`src/rtl/bus_arbiter_pkg.sv`:
```
// Shared types and encodings for the 4-master round-robin bus arbiter.
// Owner indices, FSM states and grant level constants live here.
package bus_arbiter_pkg;

   typedef logic [1:0] bus_owner_t;

   localparam bus_owner_t BUS_OWNER_M0 = 2'd0;
   localparam bus_owner_t BUS_OWNER_M1 = 2'd1;
   localparam bus_owner_t BUS_OWNER_M2 = 2'd2;
   localparam bus_owner_t BUS_OWNER_M3 = 2'd3;

   localparam logic ENABLE  = 1'b1;
   localparam logic DISABLE = 1'b0;

   typedef enum logic {
      ARB_IDLE  = 1'b0,
      ARB_GRANT = 1'b1
   } arb_state_t;

   function automatic logic [3:0] owner_onehot(
      input bus_owner_t o
   );
      logic [3:0] v;
      v = {4{DISABLE}};
      unique case (o)
         BUS_OWNER_M0: v[0] = ENABLE;
         BUS_OWNER_M1: v[1] = ENABLE;
         BUS_OWNER_M2: v[2] = ENABLE;
         BUS_OWNER_M3: v[3] = ENABLE;
      endcase
      return v;
   endfunction

endpackage

```
`src/rtl/bus_arbiter_if.sv`:
```
// Request/grant bundle between the bus masters and the arbiter.
// The arbiter takes the slave view; masters take the master view.
interface bus_arbiter_if;
   import bus_arbiter_pkg::*;

   logic       m0_req;
   logic       m1_req;
   logic       m2_req;
   logic       m3_req;
   logic       m0_grnt;
   logic       m1_grnt;
   logic       m2_grnt;
   logic       m3_grnt;
   bus_owner_t owner;
   logic       busy;

   modport slave (
      input  m0_req,
      input  m1_req,
      input  m2_req,
      input  m3_req,
      output m0_grnt,
      output m1_grnt,
      output m2_grnt,
      output m3_grnt,
      output owner,
      output busy
   );

   modport master (
      output m0_req,
      output m1_req,
      output m2_req,
      output m3_req,
      input  m0_grnt,
      input  m1_grnt,
      input  m2_grnt,
      input  m3_grnt,
      input  owner,
      input  busy
   );

endinterface

```
`src/rtl/bus_arbiter_rr_next_owner.sv`:
```
// Combinational round-robin search: scans start+1, +2, +3, start.
// With excl set the start index itself is never chosen.
module rr_next_owner
   import bus_arbiter_pkg::*;
(
   input  logic [3:0] req,
   input  bus_owner_t start,
   input  logic       excl,
   output logic       found,
   output bus_owner_t next
);

   bus_owner_t idx;

   // Walk from the farthest candidate back so the nearest one wins.
   always_comb begin
      found = 1'b0;
      next  = start;
      idx   = start;
      for (int k = 4; k >= 1; k--) begin
         idx = start + k[1:0];
         if (req[idx] && !(k == 4 && excl)) begin
            found = 1'b1;
            next  = idx;
         end
      end
   end

endmodule

```
`src/rtl/bus_arbiter.sv`:
```
// Round-robin arbiter for the 4-master system bus with registered
// one-hot grants and an optional hold limit forcing rotation.
module bus_arbiter
   import bus_arbiter_pkg::*;
#(
   parameter int MAX_HOLD = 16,
   parameter int HOLD_W   = 8
)
(
   input  logic        clk,
   input  logic        rst,
   bus_arbiter_if.slave bus
);

   localparam logic [HOLD_W-1:0] HOLD_MAX =
      HOLD_W'(MAX_HOLD);
   localparam logic [HOLD_W-1:0] HOLD_LAST =
      HOLD_W'((MAX_HOLD == 0) ? 0 : MAX_HOLD - 1);

   arb_state_t        state_q, state_d;
   bus_owner_t        owner_q, owner_d;
   logic [HOLD_W-1:0] cnt_q, cnt_d;
   logic [3:0]        grnt_q, grnt_d;

   logic [3:0] req;
   logic       own_req;
   logic       excl;
   logic       found;
   bus_owner_t nxt;
   logic       hold_hit;

   assign req = {bus.m3_req, bus.m2_req,
                 bus.m1_req, bus.m0_req};

   assign own_req = req[owner_q];

   // While the owner still requests, search only the other masters.
   assign excl = (state_q == ARB_GRANT) && own_req;

   // >= keeps preemption armed once the counter has saturated.
   assign hold_hit = (MAX_HOLD != 0) && (cnt_q >= HOLD_LAST);

   rr_next_owner u_rr (
      .req   (req),
      .start (owner_q),
      .excl  (excl),
      .found (found),
      .next  (nxt)
   );

   always_comb begin
      state_d = state_q;
      owner_d = owner_q;
      cnt_d   = cnt_q;
      grnt_d  = {4{DISABLE}};
      unique case (state_q)
         ARB_IDLE: begin
            if (found) begin
               state_d = ARB_GRANT;
               owner_d = nxt;
               cnt_d   = '0;
            end
         end
         ARB_GRANT: begin
            if (own_req) begin
               if (hold_hit && found) begin
                  owner_d = nxt;
                  cnt_d   = '0;
               end else if (cnt_q < HOLD_MAX) begin
                  cnt_d = cnt_q + 1'b1;
               end
            end else if (found) begin
               owner_d = nxt;
               cnt_d   = '0;
            end else begin
               state_d = ARB_IDLE;
            end
         end
      endcase
      if (state_d == ARB_GRANT) begin
         grnt_d = owner_onehot(owner_d);
      end
   end

   always_ff @(posedge clk) begin
      if (rst) begin
         state_q <= ARB_IDLE;
         owner_q <= BUS_OWNER_M3;
         cnt_q   <= '0;
         grnt_q  <= {4{DISABLE}};
      end else begin
         state_q <= state_d;
         owner_q <= owner_d;
         cnt_q   <= cnt_d;
         grnt_q  <= grnt_d;
      end
   end

   assign bus.m0_grnt = grnt_q[0];
   assign bus.m1_grnt = grnt_q[1];
   assign bus.m2_grnt = grnt_q[2];
   assign bus.m3_grnt = grnt_q[3];
   assign bus.owner   = owner_q;
   assign bus.busy    = |grnt_q;

endmodule

```
`src/flat_wrapper.sv`:
```
// flat-port wrapper written by rule: the top's interface ports become plain ports
module bus_arbiter_flat import bus_arbiter_pkg::*;
#(
   parameter int MAX_HOLD = 16,
   parameter int HOLD_W   = 8
)
  (clk, rst, bus_m0_req, bus_m1_req, bus_m2_req, bus_m3_req, bus_m0_grnt, bus_m1_grnt, bus_m2_grnt, bus_m3_grnt, bus_owner, bus_busy);
  bus_arbiter_if bus_i ();
  input  logic clk;
  input  logic rst;
  input wire logic [$bits(bus_i.m0_req)-1:0] bus_m0_req;
  input wire logic [$bits(bus_i.m1_req)-1:0] bus_m1_req;
  input wire logic [$bits(bus_i.m2_req)-1:0] bus_m2_req;
  input wire logic [$bits(bus_i.m3_req)-1:0] bus_m3_req;
  output wire logic [$bits(bus_i.m0_grnt)-1:0] bus_m0_grnt;
  output wire logic [$bits(bus_i.m1_grnt)-1:0] bus_m1_grnt;
  output wire logic [$bits(bus_i.m2_grnt)-1:0] bus_m2_grnt;
  output wire logic [$bits(bus_i.m3_grnt)-1:0] bus_m3_grnt;
  output wire logic [$bits(bus_i.owner)-1:0] bus_owner;
  output wire logic [$bits(bus_i.busy)-1:0] bus_busy;
  assign bus_i.m0_req = bus_m0_req;
  assign bus_i.m1_req = bus_m1_req;
  assign bus_i.m2_req = bus_m2_req;
  assign bus_i.m3_req = bus_m3_req;
  assign bus_m0_grnt = bus_i.m0_grnt;
  assign bus_m1_grnt = bus_i.m1_grnt;
  assign bus_m2_grnt = bus_i.m2_grnt;
  assign bus_m3_grnt = bus_i.m3_grnt;
  assign bus_owner = bus_i.owner;
  assign bus_busy = bus_i.busy;
  bus_arbiter #(.MAX_HOLD(MAX_HOLD), .HOLD_W(HOLD_W)) u_core (.clk(clk), .rst(rst), .bus(bus_i));
endmodule
```
`config.mk`:
```
export PLATFORM = asap7
export DESIGN_NAME = bus_arbiter_flat
export DESIGN_NICKNAME = d
export VERILOG_FILES = /design/src/rtl/bus_arbiter_pkg.sv /design/src/rtl/bus_arbiter_if.sv /design/src/rtl/bus_arbiter_rr_next_owner.sv /design/src/rtl/bus_arbiter.sv /design/src/flat_wrapper.sv
export SDC_FILE = /design/constraint.sdc
export NUM_CORES = 1
export LEC_CHECK = 0
export ABC_AREA = 1
export BUFFER_PORTS_ARGS = -buffer_cell BUFx4_ASAP7_75t_R
export CAP_MARGIN = 20
export CORE_AREA = 0.5 0.5 7.5 7.7
export CORNER = TC
export CTS_CLUSTER_DIAMETER = 50
export CTS_CLUSTER_SIZE = 12
export DETAILED_ROUTE_END_ITERATION = 8
export DIE_AREA = 0 0 8 8.2
export GPL_TIMING_DRIVEN = 0
export REMOVE_ABC_BUFFERS = 1
export SLEW_MARGIN = 20
export SYNTH_ARGS = -nofsm -noshare
export SYNTH_HDL_FRONTEND = slang
export SYNTH_HIERARCHICAL = 1
export SYNTH_MINIMUM_KEEP_SIZE = 0
export SYNTH_SLANG_ARGS = --single-unit
```
`constraint.sdc`:
```
# times in ps, capacitances in fF
create_clock -name clk -period 470 [get_ports clk]
set_input_delay 23.5 -clock clk [delete_from_list [all_inputs] [get_ports clk]]
set_output_delay 23.5 -clock clk [all_outputs]
set_load 3 [all_outputs]
```
==> results of run 1 <==
placed cells by master, fill, tap and decap left out:
master and instances:
NOR2x2 9, NOR2x1 15, OR2x2 1, AND2x2 7, OR3x1 2, NOR3x1 1, XOR2x1 2, INVx4 1
NAND2x1 20, XNOR2x2 1, INVx1 20, BUFx2 4, XOR2x2 2, AO21x1 2, AND3x1 3, OR4x1 2
NAND2x2 5, INVx2 4, INVx8 1, BUFx10 1, AND2x4 2, DFFHQNx1 15, OA21x2 4, AOI22x1 1
INVx11 1, OAI21x1 16, AOI21x1 14, BUFx4 12
power breakdown:
part           internal, W  total [W]  switching, W
combinational    0.0000752   0.000193      0.000118
sequential       0.0000528  0.0000643     0.0000115
clock            0.0000155  0.0000280     0.0000126
total             0.000143   0.000285      0.000142
state kept, by name, indices dropped and copies added, names as in the netlist:
signal and count:
u_core/bus.owner 2, u_core/cnt_q 8, u_core/grnt_q 4, u_core/state_q 1
worst reg2reg max path, stage by stage (launching register included):
cell and delay (ps):
DFFHQNx1 112, OR2x2 46, NAND2x1 11, AOI21x1 31
AOI22x1 21, OR3x1 53, INVx1 39, AOI21x1 28
NOR2x1 18, OAI21x1 25, INVx2 18, NAND2x2 15
NOR2x2 11
per-layer routing:
| layer | wire, microns | track usage | up-vias |
|---|---|---|---|
| M7 | 0 | 0 | - |
| M1 | - | - | 504 |
| M5 | 5 | 0.00927 | 0 |
| M4 | 11 | 0.0166 | 10 |
| M6 | 0 | 0 | 0 |
| M3 | 138 | 0.119 | 32 |
| M2 | 112 | 0.117 | 618 |
per-stage QoR:
| step | instance area, sq um | instances | total power (W) | hold slack (ps) |
|---|---|---|---|---|
| 2_1_floorplan | 17.9 | 151 | 0.000229 | 18.2 |
| 3_3_place_gp | 20.6 | 215 | 0.000258 | 47.3 |
| 3_5_place_dp | 20.6 | 215 | 0.000260 | 47.4 |
| 4_1_cts | 21.1 | 220 | 0.000288 | 10.6 |
| 5_1_grt | 21.1 | 220 | 0.000297 | 10.4 |
| 6_report | 21.1 | 220 | 0.000285 | 11.5 |
layout make-up:
type | count | area (sq um) | area share
Tap cell | 52 | 1.52 | 0.0719
Timing Repair Buffer | 13 | 1.30 | 0.0615
Inverter | 27 | 1.53 | 0.0726
Sequential cell | 15 | 4.37 | 0.207
Multi-Input combinational cell | 109 | 12.0 | 0.567
Clock buffer | 4 | 0.423 | 0.0200
Yosys cell counts:
library cell   n
XNOR2x2        1
OR2x2          1
NAND2x2        5
AOI21x1       14
BUFx6f         1
INVx8          1
OAI21x1       16
DFFHQNx1      15
INVx1         20
XOR2x2         2
XOR2x1         2
NAND2x1       20
NOR3x1         1
INVx11         1
OR3x1          2
BUFx12f        2
AND3x1         3
AO21x1         2
NOR2x1        15
AOI22x1        1
OR4x1          2
INVx4          1
BUFx4f         1
NOR2x2         9
BUFx2          2
INVx2          4
AND2x4         2
AND2x2         7
OA21x2         4
timing repair:
| item | CTS | global route |
|---|---|---|
| setup buffers | 0 | 0 |
| endpoints found under the hold margin | 4 | 0 |
| hold buffers | 1 | 0 |
| endpoints found under the setup margin | 0 | 0 |
| gates resized for setup | 0 | 0 |
cells by family after synthesis:
kind of cell	count (synthesis)
compound gates	37
xor+xnor	5
buf+inv	33
flops	15
simple gates	67
how the worst max path moves through the flow:
stage / to / startpoint / depth (start not counted)
floorplan: u_core/grnt_q[2] / u_core/bus.owner[0] / 12
global placement: u_core/grnt_q[3] / u_core/bus.owner[0] / 12
detailed placement: u_core/grnt_q[3] / u_core/bus.owner[0] / 12
CTS: u_core/grnt_q[3] / u_core/bus.owner[0] / 12
global route: u_core/grnt_q[2] / u_core/bus.owner[0] / 12
finish: u_core/grnt_q[2] / u_core/bus.owner[0] / 12
==> results.ini, run 1 <==
[power]
power_density_nw_per_um2=13500
ir_drop_uv=1940
p_leak_nw=17.6

[place]
port_buffers=12
dp_hpwl_microns=223
gp_congestion=0.510
place_ws_ps=30.2

[floorplan]
die-area_sq_um=65.6
rows=26
core_area_sq_um=48.5
io_pins=13
start_util=0.387
die_h_microns=8.20
die_x_microns=8

[timing]
slew_headroom=0.584
fin_crit_sh=0.929
rsz0062_at_grt=false
setup_violations=0
finalHoldViolations=0
fin_worst_skew_ps=3.29
layout_setup_ws_ps=33.6
setup_tns_ps=0
tightestPinTransition_ps=133
period_needed_ps=436
max_freq_mhz=2290
drv_slew=0

[cts]
insertion_delay_ps=43
clockBufferDepth=2
numClockSinks=15
clock-root-buffer=BUFx2
path_clk_slew_ps=29
cts_htree_levels=1
cts_tree=built
cts_buffers=3

[synth]
synthTopCellsByArea=DFFHQNx1 23%, OAI21x1 9.9%, NAND2x1 9.3%
ys_types=29
ys_seq_area_frac=0.233
synth-xor-area-share=0.0442
synth.avg_cell_area_sq_um=0.120
syn_area_sq_um=18.8
ys_ff_latch=15
synth-simple-area-share=0.367
synth-compound-area-share=0.225
synth.top_cell.area_share=0.233
yosys.area_share.adder=0
syn_inst=157
yosysWarnings=34
synth_comb_area_leader=simple AND/OR/NAND/NOR gates
yosys.area.top_type=DFFHQNx1

[finish]
insertedDiodeCount=0
final_util=0.435
final_nets=175
nFillCells=261
drive_gt1_frac=0.327
area_growth_pct=12.3

[worst_setup_path]
cp_max_fo=8
crit_required_ps=505
critical_path_class=register to register
critPathLaunchType=register
r2r_slack_ps=34
crit_arrival_ps=472
r2r_start=u_core/bus.owner[0]
endpoint_kind=register
crit_buf_inv=2
critPathSlowestCell=DFFHQNx1
cp_common_cell=AOI21x1
r2r_cells=12
crit_chain=OR2x2 > NAND2x1 > AOI21x1 > AOI22x1 > OR3x1 > INVx1 > AOI21x1 > NOR2x1 > OAI21x1 > INVx2 > NAND2x2 > NOR2x2
regToRegEndpoint=u_core/grnt_q[2]
max_stage_delay_ps=112
crit_family=simple AND/OR/NAND/NOR gates

[routing]
wl_per_cell_microns=1.21
firstDrtPassIters=1
routed_wl_microns=267
num_vias=1164
final_antenna_net_count=0
drt-initial-drc-count=0
drc=0
vias_per_cell=5.29

[hold_path]
min_from=rst
hp-class=input port to register
min_delay_path_depth=3
hold_end=u_core/cnt_q[1]

[global_routing]
grt_max_degree=12
grt_pass1_wl_microns=475
grt-ovfl-total=0
grt_pass1_vias=1186
track_usage=0.0547

[flow_run]
cap_viol_max_count=0

[status]
status=completed

No activity file was read; power rests on OpenSTA's default activity.
==> inputs of run 2 (changes only) <==
--- a/config.mk
+++ b/config.mk
@@ -5,16 +5,16 @@
 export SDC_FILE = /design/constraint.sdc
 export NUM_CORES = 1
 export LEC_CHECK = 0
-export ABC_AREA = 1
 export BUFFER_PORTS_ARGS = -buffer_cell BUFx4_ASAP7_75t_R
 export CAP_MARGIN = 20
-export CORE_AREA = 0.5 0.5 7.5 7.7
+export CORE_AREA = 0.5 0.5 6.7 6.9
 export CORNER = TC
 export CTS_CLUSTER_DIAMETER = 50
 export CTS_CLUSTER_SIZE = 12
 export DETAILED_ROUTE_END_ITERATION = 8
-export DIE_AREA = 0 0 8 8.2
+export DIE_AREA = 0 0 7.2 7.4
 export GPL_TIMING_DRIVEN = 0
+export HOLD_SLACK_MARGIN = 10.0
 export REMOVE_ABC_BUFFERS = 1
 export SLEW_MARGIN = 20
 export SYNTH_ARGS = -nofsm -noshare
==> run 2 against run 1 <==
Clock power is 27% lower. Fmax rose by 0.44%. Core utilization is 0.69 points higher. Highest routed layer unchanged.
==> results.ini, run 2 <==
[synth]
async_flop_share=0  ; unchanged
netlist_top_cells_count=21 x INVx1, 15 x DFFHQNx1, 13 x OA211x2
yosysMostFrequentCell=INVx1
ys_types=27  ; -6.9%
yosysWarnings=34  ; unchanged
ys_seq_area_frac=0.299  ; +0.0664
yosys.area.top_type=DFFHQNx1
synth.top_cell.area_share=0.299  ; +0.0664
synthTopCellsByArea=DFFHQNx1 30%, OA211x2 10%, INVx1 6.3%
ys_ff_latch=15  ; unchanged
syn_area_sq_um=14.6  ; -22%
syn_inst=127  ; -19%
ys.flop_type=DFFHQNx1
synth.avg_cell_area_sq_um=0.115  ; -3.8%

[worst_setup_path]
critPathLaunchType=register
r2r_cells=10  ; -2
endpoint_kind=register
critical_path_class=register to register
crit_required_ps=509  ; +4 ps
cp_max_fo=13  ; +5
crit_arrival_ps=474  ; +2 ps

[floorplan]
start_util=0.383  ; -0.00479
die_h_microns=7.40  ; -9.8%
rows=23  ; -12%
io_pins=13  ; unchanged
die-area_sq_um=53.3  ; -19%
core_area_sq_um=38.2  ; -21%
die_x_microns=7.20  ; -10%

[finish]
top_register=u_core/cnt_q
largest_reg_flops=8  ; unchanged
regArea_sq_um=4.37  ; unchanged
drive_gt1_frac=0.394  ; +0.0668
layout_commonest_cell=INVx1
fin_area_sq_um=16.9  ; -20%
insertedDiodeCount=0  ; unchanged
area_growth_pct=15.5
final_nets=144  ; -18%
nFillCells=200  ; -23%
multiInputGateArea_sq_um=8.49  ; -29%
final_cell_mix=21 x INVx1, 15 x DFFHQNx1, 13 x OA211x2, 12 x BUFx4

[timing]
fin_worst_skew_ps=3.63  ; +0.337 ps
setup_violations=0  ; unchanged
drv_slew=0  ; unchanged
max_freq_mhz=2300  ; +0.44%
tightestPinTransition_ps=91.7  ; -41.3 ps
slew_headroom=0.713  ; +0.129
rsz0062_at_grt=false
period_needed_ps=435  ; -1.90 ps
finalHoldViolations=0  ; unchanged
setup_tns_ps=0  ; unchanged
fin_crit_sh=0.925  ; -0.00403

[cts]
cts_buffers=3  ; unchanged
ctsHoldBuffers=1  ; unchanged
cts_htree_levels=1  ; unchanged
numClockSinks=15  ; unchanged
clock-root-buffer=BUFx2
ctsResizeCount=0  ; unchanged
path_clk_slew_ps=27  ; -2 ps
clockBufferDepth=2  ; unchanged
insertion_delay_ps=43  ; about the same
cts_setup_buffers=0  ; unchanged
cts_tree=built

[flow_run]
cap_viol_max_count=0  ; unchanged

[place]
port_buffers=12  ; unchanged
gp_congestion=0.479  ; -6.1%
place_area_sq_um=16.5  ; -20%
dp_hpwl_microns=191  ; -14%

[routing]
vias_per_cell=5.85  ; +11%
drt-initial-drc-count=33  ; +33
wl_m4_microns=13  ; +18%
final_antenna_net_count=0  ; unchanged
wl_per_cell_microns=1.38  ; +14%
wirelength_m2_microns=99  ; -12%
routed_wl_microns=253  ; -5.2%
num_vias=1071  ; -8.0%
drc=0  ; unchanged
wl_m3_microns=134  ; -2.9%
firstDrtPassIters=4  ; +3

[power]
swShare=0.403  ; -0.0944
power_density_nw_per_um2=10500  ; -22%
comb_power_share=0.563  ; -0.114
seq_power_share=0.322  ; +0.097
switching_power_w=0.0000714  ; -50%
p_clk_frac=0.115  ; +0.017
p_leak_nw=14.8  ; -16%
ir_drop_uv=2160  ; +11%
intPower_w=0.000106  ; -26%

[status]
status=completed

[global_routing]
grt_max_degree=14  ; +2
grt_pass1_wl_microns=428  ; -9.9%
grt_pass1_vias=1052  ; -11%
grt-ovfl-total=0  ; unchanged
track_usage=0.0657  ; +0.0110

[hold_path]
hp-class=input port to register
min_delay_path_depth=3  ; unchanged

[run 2: changes by cell type after synthesis, moves of 4 or more]
cell,previous run,this run
AND3x1,3,7
AO21x1,2,9
AOI21x1,14,3
NAND2x1,20,3
NAND2x2,5,0
NOR2x1,15,7
NOR2x2,9,0
OA211x2,0,13
OA21x2,4,8
OAI21x1,16,0
OR3x1,2,9
[run 2: logic make-up after synthesis]
kind of cell	synth area share
flops	0.299
buf+inv	0.121
simple gates	0.234
compound gates	0.346
[run 2: critical path, cell delays in order (launching register included)]
cell and delay [ps]:
DFFHQNx1 75, INVx2 35, AO21x1 34, AOI22x1 47
INVx2 42, NAND2x1 19, AO221x1 26, AO22x2 40
INVx1 33, AO21x1 45, AO21x1 30
[run 2: final cells by class]
| class | count | area share |
|---|---|---|
| clock buffer | 4 | 0.0173 |
| inverter | 24 | 0.0648 |
| multi-input combinational | 81 | 0.503 |
| sequential | 15 | 0.259 |
| tap | 46 | 0.0794 |
| timing repair buffer | 13 | 0.0769 |
[run 2: power groups by stage]
stage | combinational [W] | clock [W] | sequential (W)
2_1_floorplan | 0.0000766 | 0 | 0.0000581
3_3_place_gp | 0.0000987 | 0 | 0.0000588
3_5_place_dp | 0.0000994 | 0 | 0.0000590
4_1_cts | 0.000100 | 0.0000210 | 0.0000572
5_1_grt | 0.000104 | 0.0000218 | 0.0000576
6_report | 0.0000998 | 0.0000204 | 0.0000571
[run 2: per-stage QoR]
step           total power (W)  setup slack [ps]  hold slack, ps   util  std cells
2_1_floorplan         0.000135              73.5            20.0      -        120
3_3_place_gp          0.000158              39.1            51.3  0.432        178
3_5_place_dp          0.000158              36.7            51.3  0.432        178
4_1_cts               0.000178              36.7            14.7  0.442        183
5_1_grt               0.000183              16.5            15.7  0.442        183
6_report              0.000177              35.5            15.5  0.442        183
[run 2: final timing paths]
path,from,end,slack [ps]
max,u_core/bus.owner[1],u_core/grnt_q[3],35
min,rst,u_core/cnt_q[4],15
max reg2reg,u_core/bus.owner[1],u_core/grnt_q[3],35
min reg2reg,u_core/cnt_q[4],u_core/cnt_q[4],57
[run 2: per-layer routing]
metal | up-vias | track usage | share of wire
M2 | 563 | 0.130 | 0.39
M6 | 0 | 0 | 0
M7 | - | 0 | 0
M1 | 458 | - | -
M3 | 39 | 0.147 | 0.53
M5 | 0 | 0.0176 | 0.024
M4 | 11 | 0.0226 | 0.051
==> inputs of run 3 (changes only) <==
--- a/config.mk
+++ b/config.mk
@@ -15,6 +15,7 @@
 export DIE_AREA = 0 0 7.2 7.4
 export GPL_TIMING_DRIVEN = 0
 export HOLD_SLACK_MARGIN = 10.0
+export PLACE_DENSITY = 0.68
 export REMOVE_ABC_BUFFERS = 1
 export SLEW_MARGIN = 20
 export SYNTH_ARGS = -nofsm -noshare
==> constraint.sdc (replaced) <==
# times in ps, capacitances in fF
create_clock -name clk -period 500 [get_ports clk]
set_input_delay 25 -clock clk [delete_from_list [all_inputs] [get_ports clk]]
set_output_delay 25 -clock clk [all_outputs]
set_load 3 [all_outputs]
==> run 3 against run 2 <==
Count of clock-buffer cells in the layout unchanged. Combinational power is 5.9% lower. Die area did not move. Largest cell class unchanged. Highest routed layer unchanged.
==> results.ini, run 3 (synthesis gave the netlist of run 2 again) <==
[finish]
fin_cells=183  ; unchanged
drive_gt1_frac=0.394  ; unchanged
largest_reg_flops=8  ; unchanged
top_register=u_core/cnt_q
layout_commonest_cell=INVx1
final_nets=144  ; unchanged
nFillCells=200  ; unchanged
final_cell_mix=21 x INVx1, 15 x DFFHQNx1, 13 x OA211x2, 12 x BUFx4
insertedDiodeCount=0  ; unchanged
area_growth_pct=15.5  ; unchanged

[global_routing]
grt_pass1_wl_microns=428  ; unchanged
grt-ovfl-total=0  ; unchanged
grt_pass1_vias=1012  ; -3.8%
grt_max_degree=14  ; unchanged
track_usage=0.0649  ; -0.000783

[status]
status=completed

[floorplan]
rows=23  ; unchanged
core_area_sq_um=38.2  ; unchanged
die-area_sq_um=53.3  ; unchanged
die_x_microns=7.20  ; unchanged
io_pins=13  ; unchanged
die_h_microns=7.40  ; unchanged
start_util=0.383  ; unchanged

[worst_setup_path]
crit_arrival_ps=467  ; -7 ps
crit_required_ps=530  ; +21 ps
critical_path_class=register to register
endpoint_kind=register
critPathLaunchType=register
cp_max_fo=13  ; unchanged

[timing]
max_freq_mhz=2290  ; -0.49%
tightestPinTransition_ps=90.5  ; -1.27 ps
setup_tns_ps=0  ; unchanged
slew_headroom=0.717  ; +0.00397
fin_worst_skew_ps=3.36  ; -0.268 ps
setup_violations=0  ; unchanged
finalHoldViolations=0  ; unchanged
drv_slew=0  ; unchanged
fin_crit_sh=0.873  ; -0.0512
holdWs_ps=19.8  ; +4.39 ps
rsz0062_at_grt=false
period_needed_ps=437  ; +2.13 ps

[cts]
numClockSinks=15  ; unchanged
path_clk_slew_ps=27  ; about the same
cts_tree=built
cts_buffers=3  ; unchanged
insertion_delay_ps=42  ; about the same
ctsHoldBuffers=1  ; unchanged
cts_htree_levels=1  ; unchanged
ctsResizeCount=0  ; unchanged
clockBufferDepth=2  ; unchanged
cts_setup_buffers=0  ; unchanged
clock-root-buffer=BUFx2

[place]
dp_cells=178  ; unchanged
dp_hpwl_microns=192  ; +0.26%
gp_congestion=0.470  ; -1.7%
port_buffers=12  ; unchanged

[power]
p_leak_nw=14.8  ; unchanged
power_density_nw_per_um2=9880  ; -5.9%
p_total_w=0.000167  ; -5.9%
ir_drop_uv=1930  ; -11%

[routing]
wl_m4_microns=6  ; -54%
num_vias=1092  ; +2.0%
wl_per_cell_microns=1.38  ; -0.40%
wirelength_m2_microns=108  ; +9.1%
drt-initial-drc-count=51  ; +55%
vias_per_cell=5.97  ; +2.0%
firstDrtPassIters=2  ; -2
top_layer_used=M5
final_antenna_net_count=0  ; unchanged
wl_m3_microns=133  ; -0.75%
routed_wl_microns=252  ; -0.40%
drc=0  ; unchanged

[hold_path]
hp-class=input port to register

[flow_run]
cap_viol_max_count=0  ; unchanged

-- run 3: area by class of cell --
type | count | area [sq um] | share of cell area
Inverter | 24 | 1.09 | 0.0648
Tap cell | 46 | 1.34 | 0.0794
Multi-Input combinational cell | 81 | 8.49 | 0.503
Clock buffer | 4 | 0.292 | 0.0173
Sequential cell | 15 | 4.37 | 0.259
Timing Repair Buffer | 13 | 1.30 | 0.0769
-- run 3: per-stage QoR --
| step | util | cell area [sq um] | setup slack (ps) |
|---|---|---|---|
| 2_1_floorplan | - | 14.0 | 103 |
| 3_3_place_gp | 0.432 | 16.5 | 69.6 |
| 3_5_place_dp | 0.432 | 16.5 | 65.0 |
| 4_1_cts | 0.442 | 16.9 | 65.9 |
| 5_1_grt | 0.442 | 16.9 | 44.9 |
| 6_report | 0.442 | 16.9 | 63.3 |
-- run 3: report_power, final --
group / internal (W) / total (W) / switching (W) / leakage, nW
logic: 0.0000440 / 0.0000939 / 0.0000499 / 11.2
registers: 0.0000473 / 0.0000539 / 0.00000666 / 3.33
clock network: 0.00000814 / 0.0000189 / 0.0000108 / 0.273
total: 0.0000995 / 0.000167 / 0.0000673 / 14.8
-- run 3: path summary, 6_finish.rpt --
check / startpoint / end / slack [ps] / cells after the start
worst max-delay path: u_core/bus.owner[1] / u_core/cnt_q[1] / 63 / 10
worst min-delay path: rst / u_core/cnt_q[4] / 20 / 3
worst max register to register: u_core/bus.owner[1] / u_core/cnt_q[1] / 63 / 10
worst min register to register: u_core/cnt_q[4] / u_core/cnt_q[4] / 58 / 1
-- run 3: metal layers --
layer / GRT usage / vias up
M2: 0.139 / 606
M5: 0.0185 / 0
M1: - / 458
M7: 0 / -
M4: 0.0105 / 1
M6: 0 / 0
M3: 0.144 / 27
-- run 3: worst max-delay path: stages (launching register included) --
cell and delay (ps):
DFFHQNx1 74, INVx2 38, AO21x1 28, AOI22x1 36, INVx2 43, INVx1 15, OR3x1 30, AO22x2 41
INVx1 36, AO21x1 42, AND4x1 37
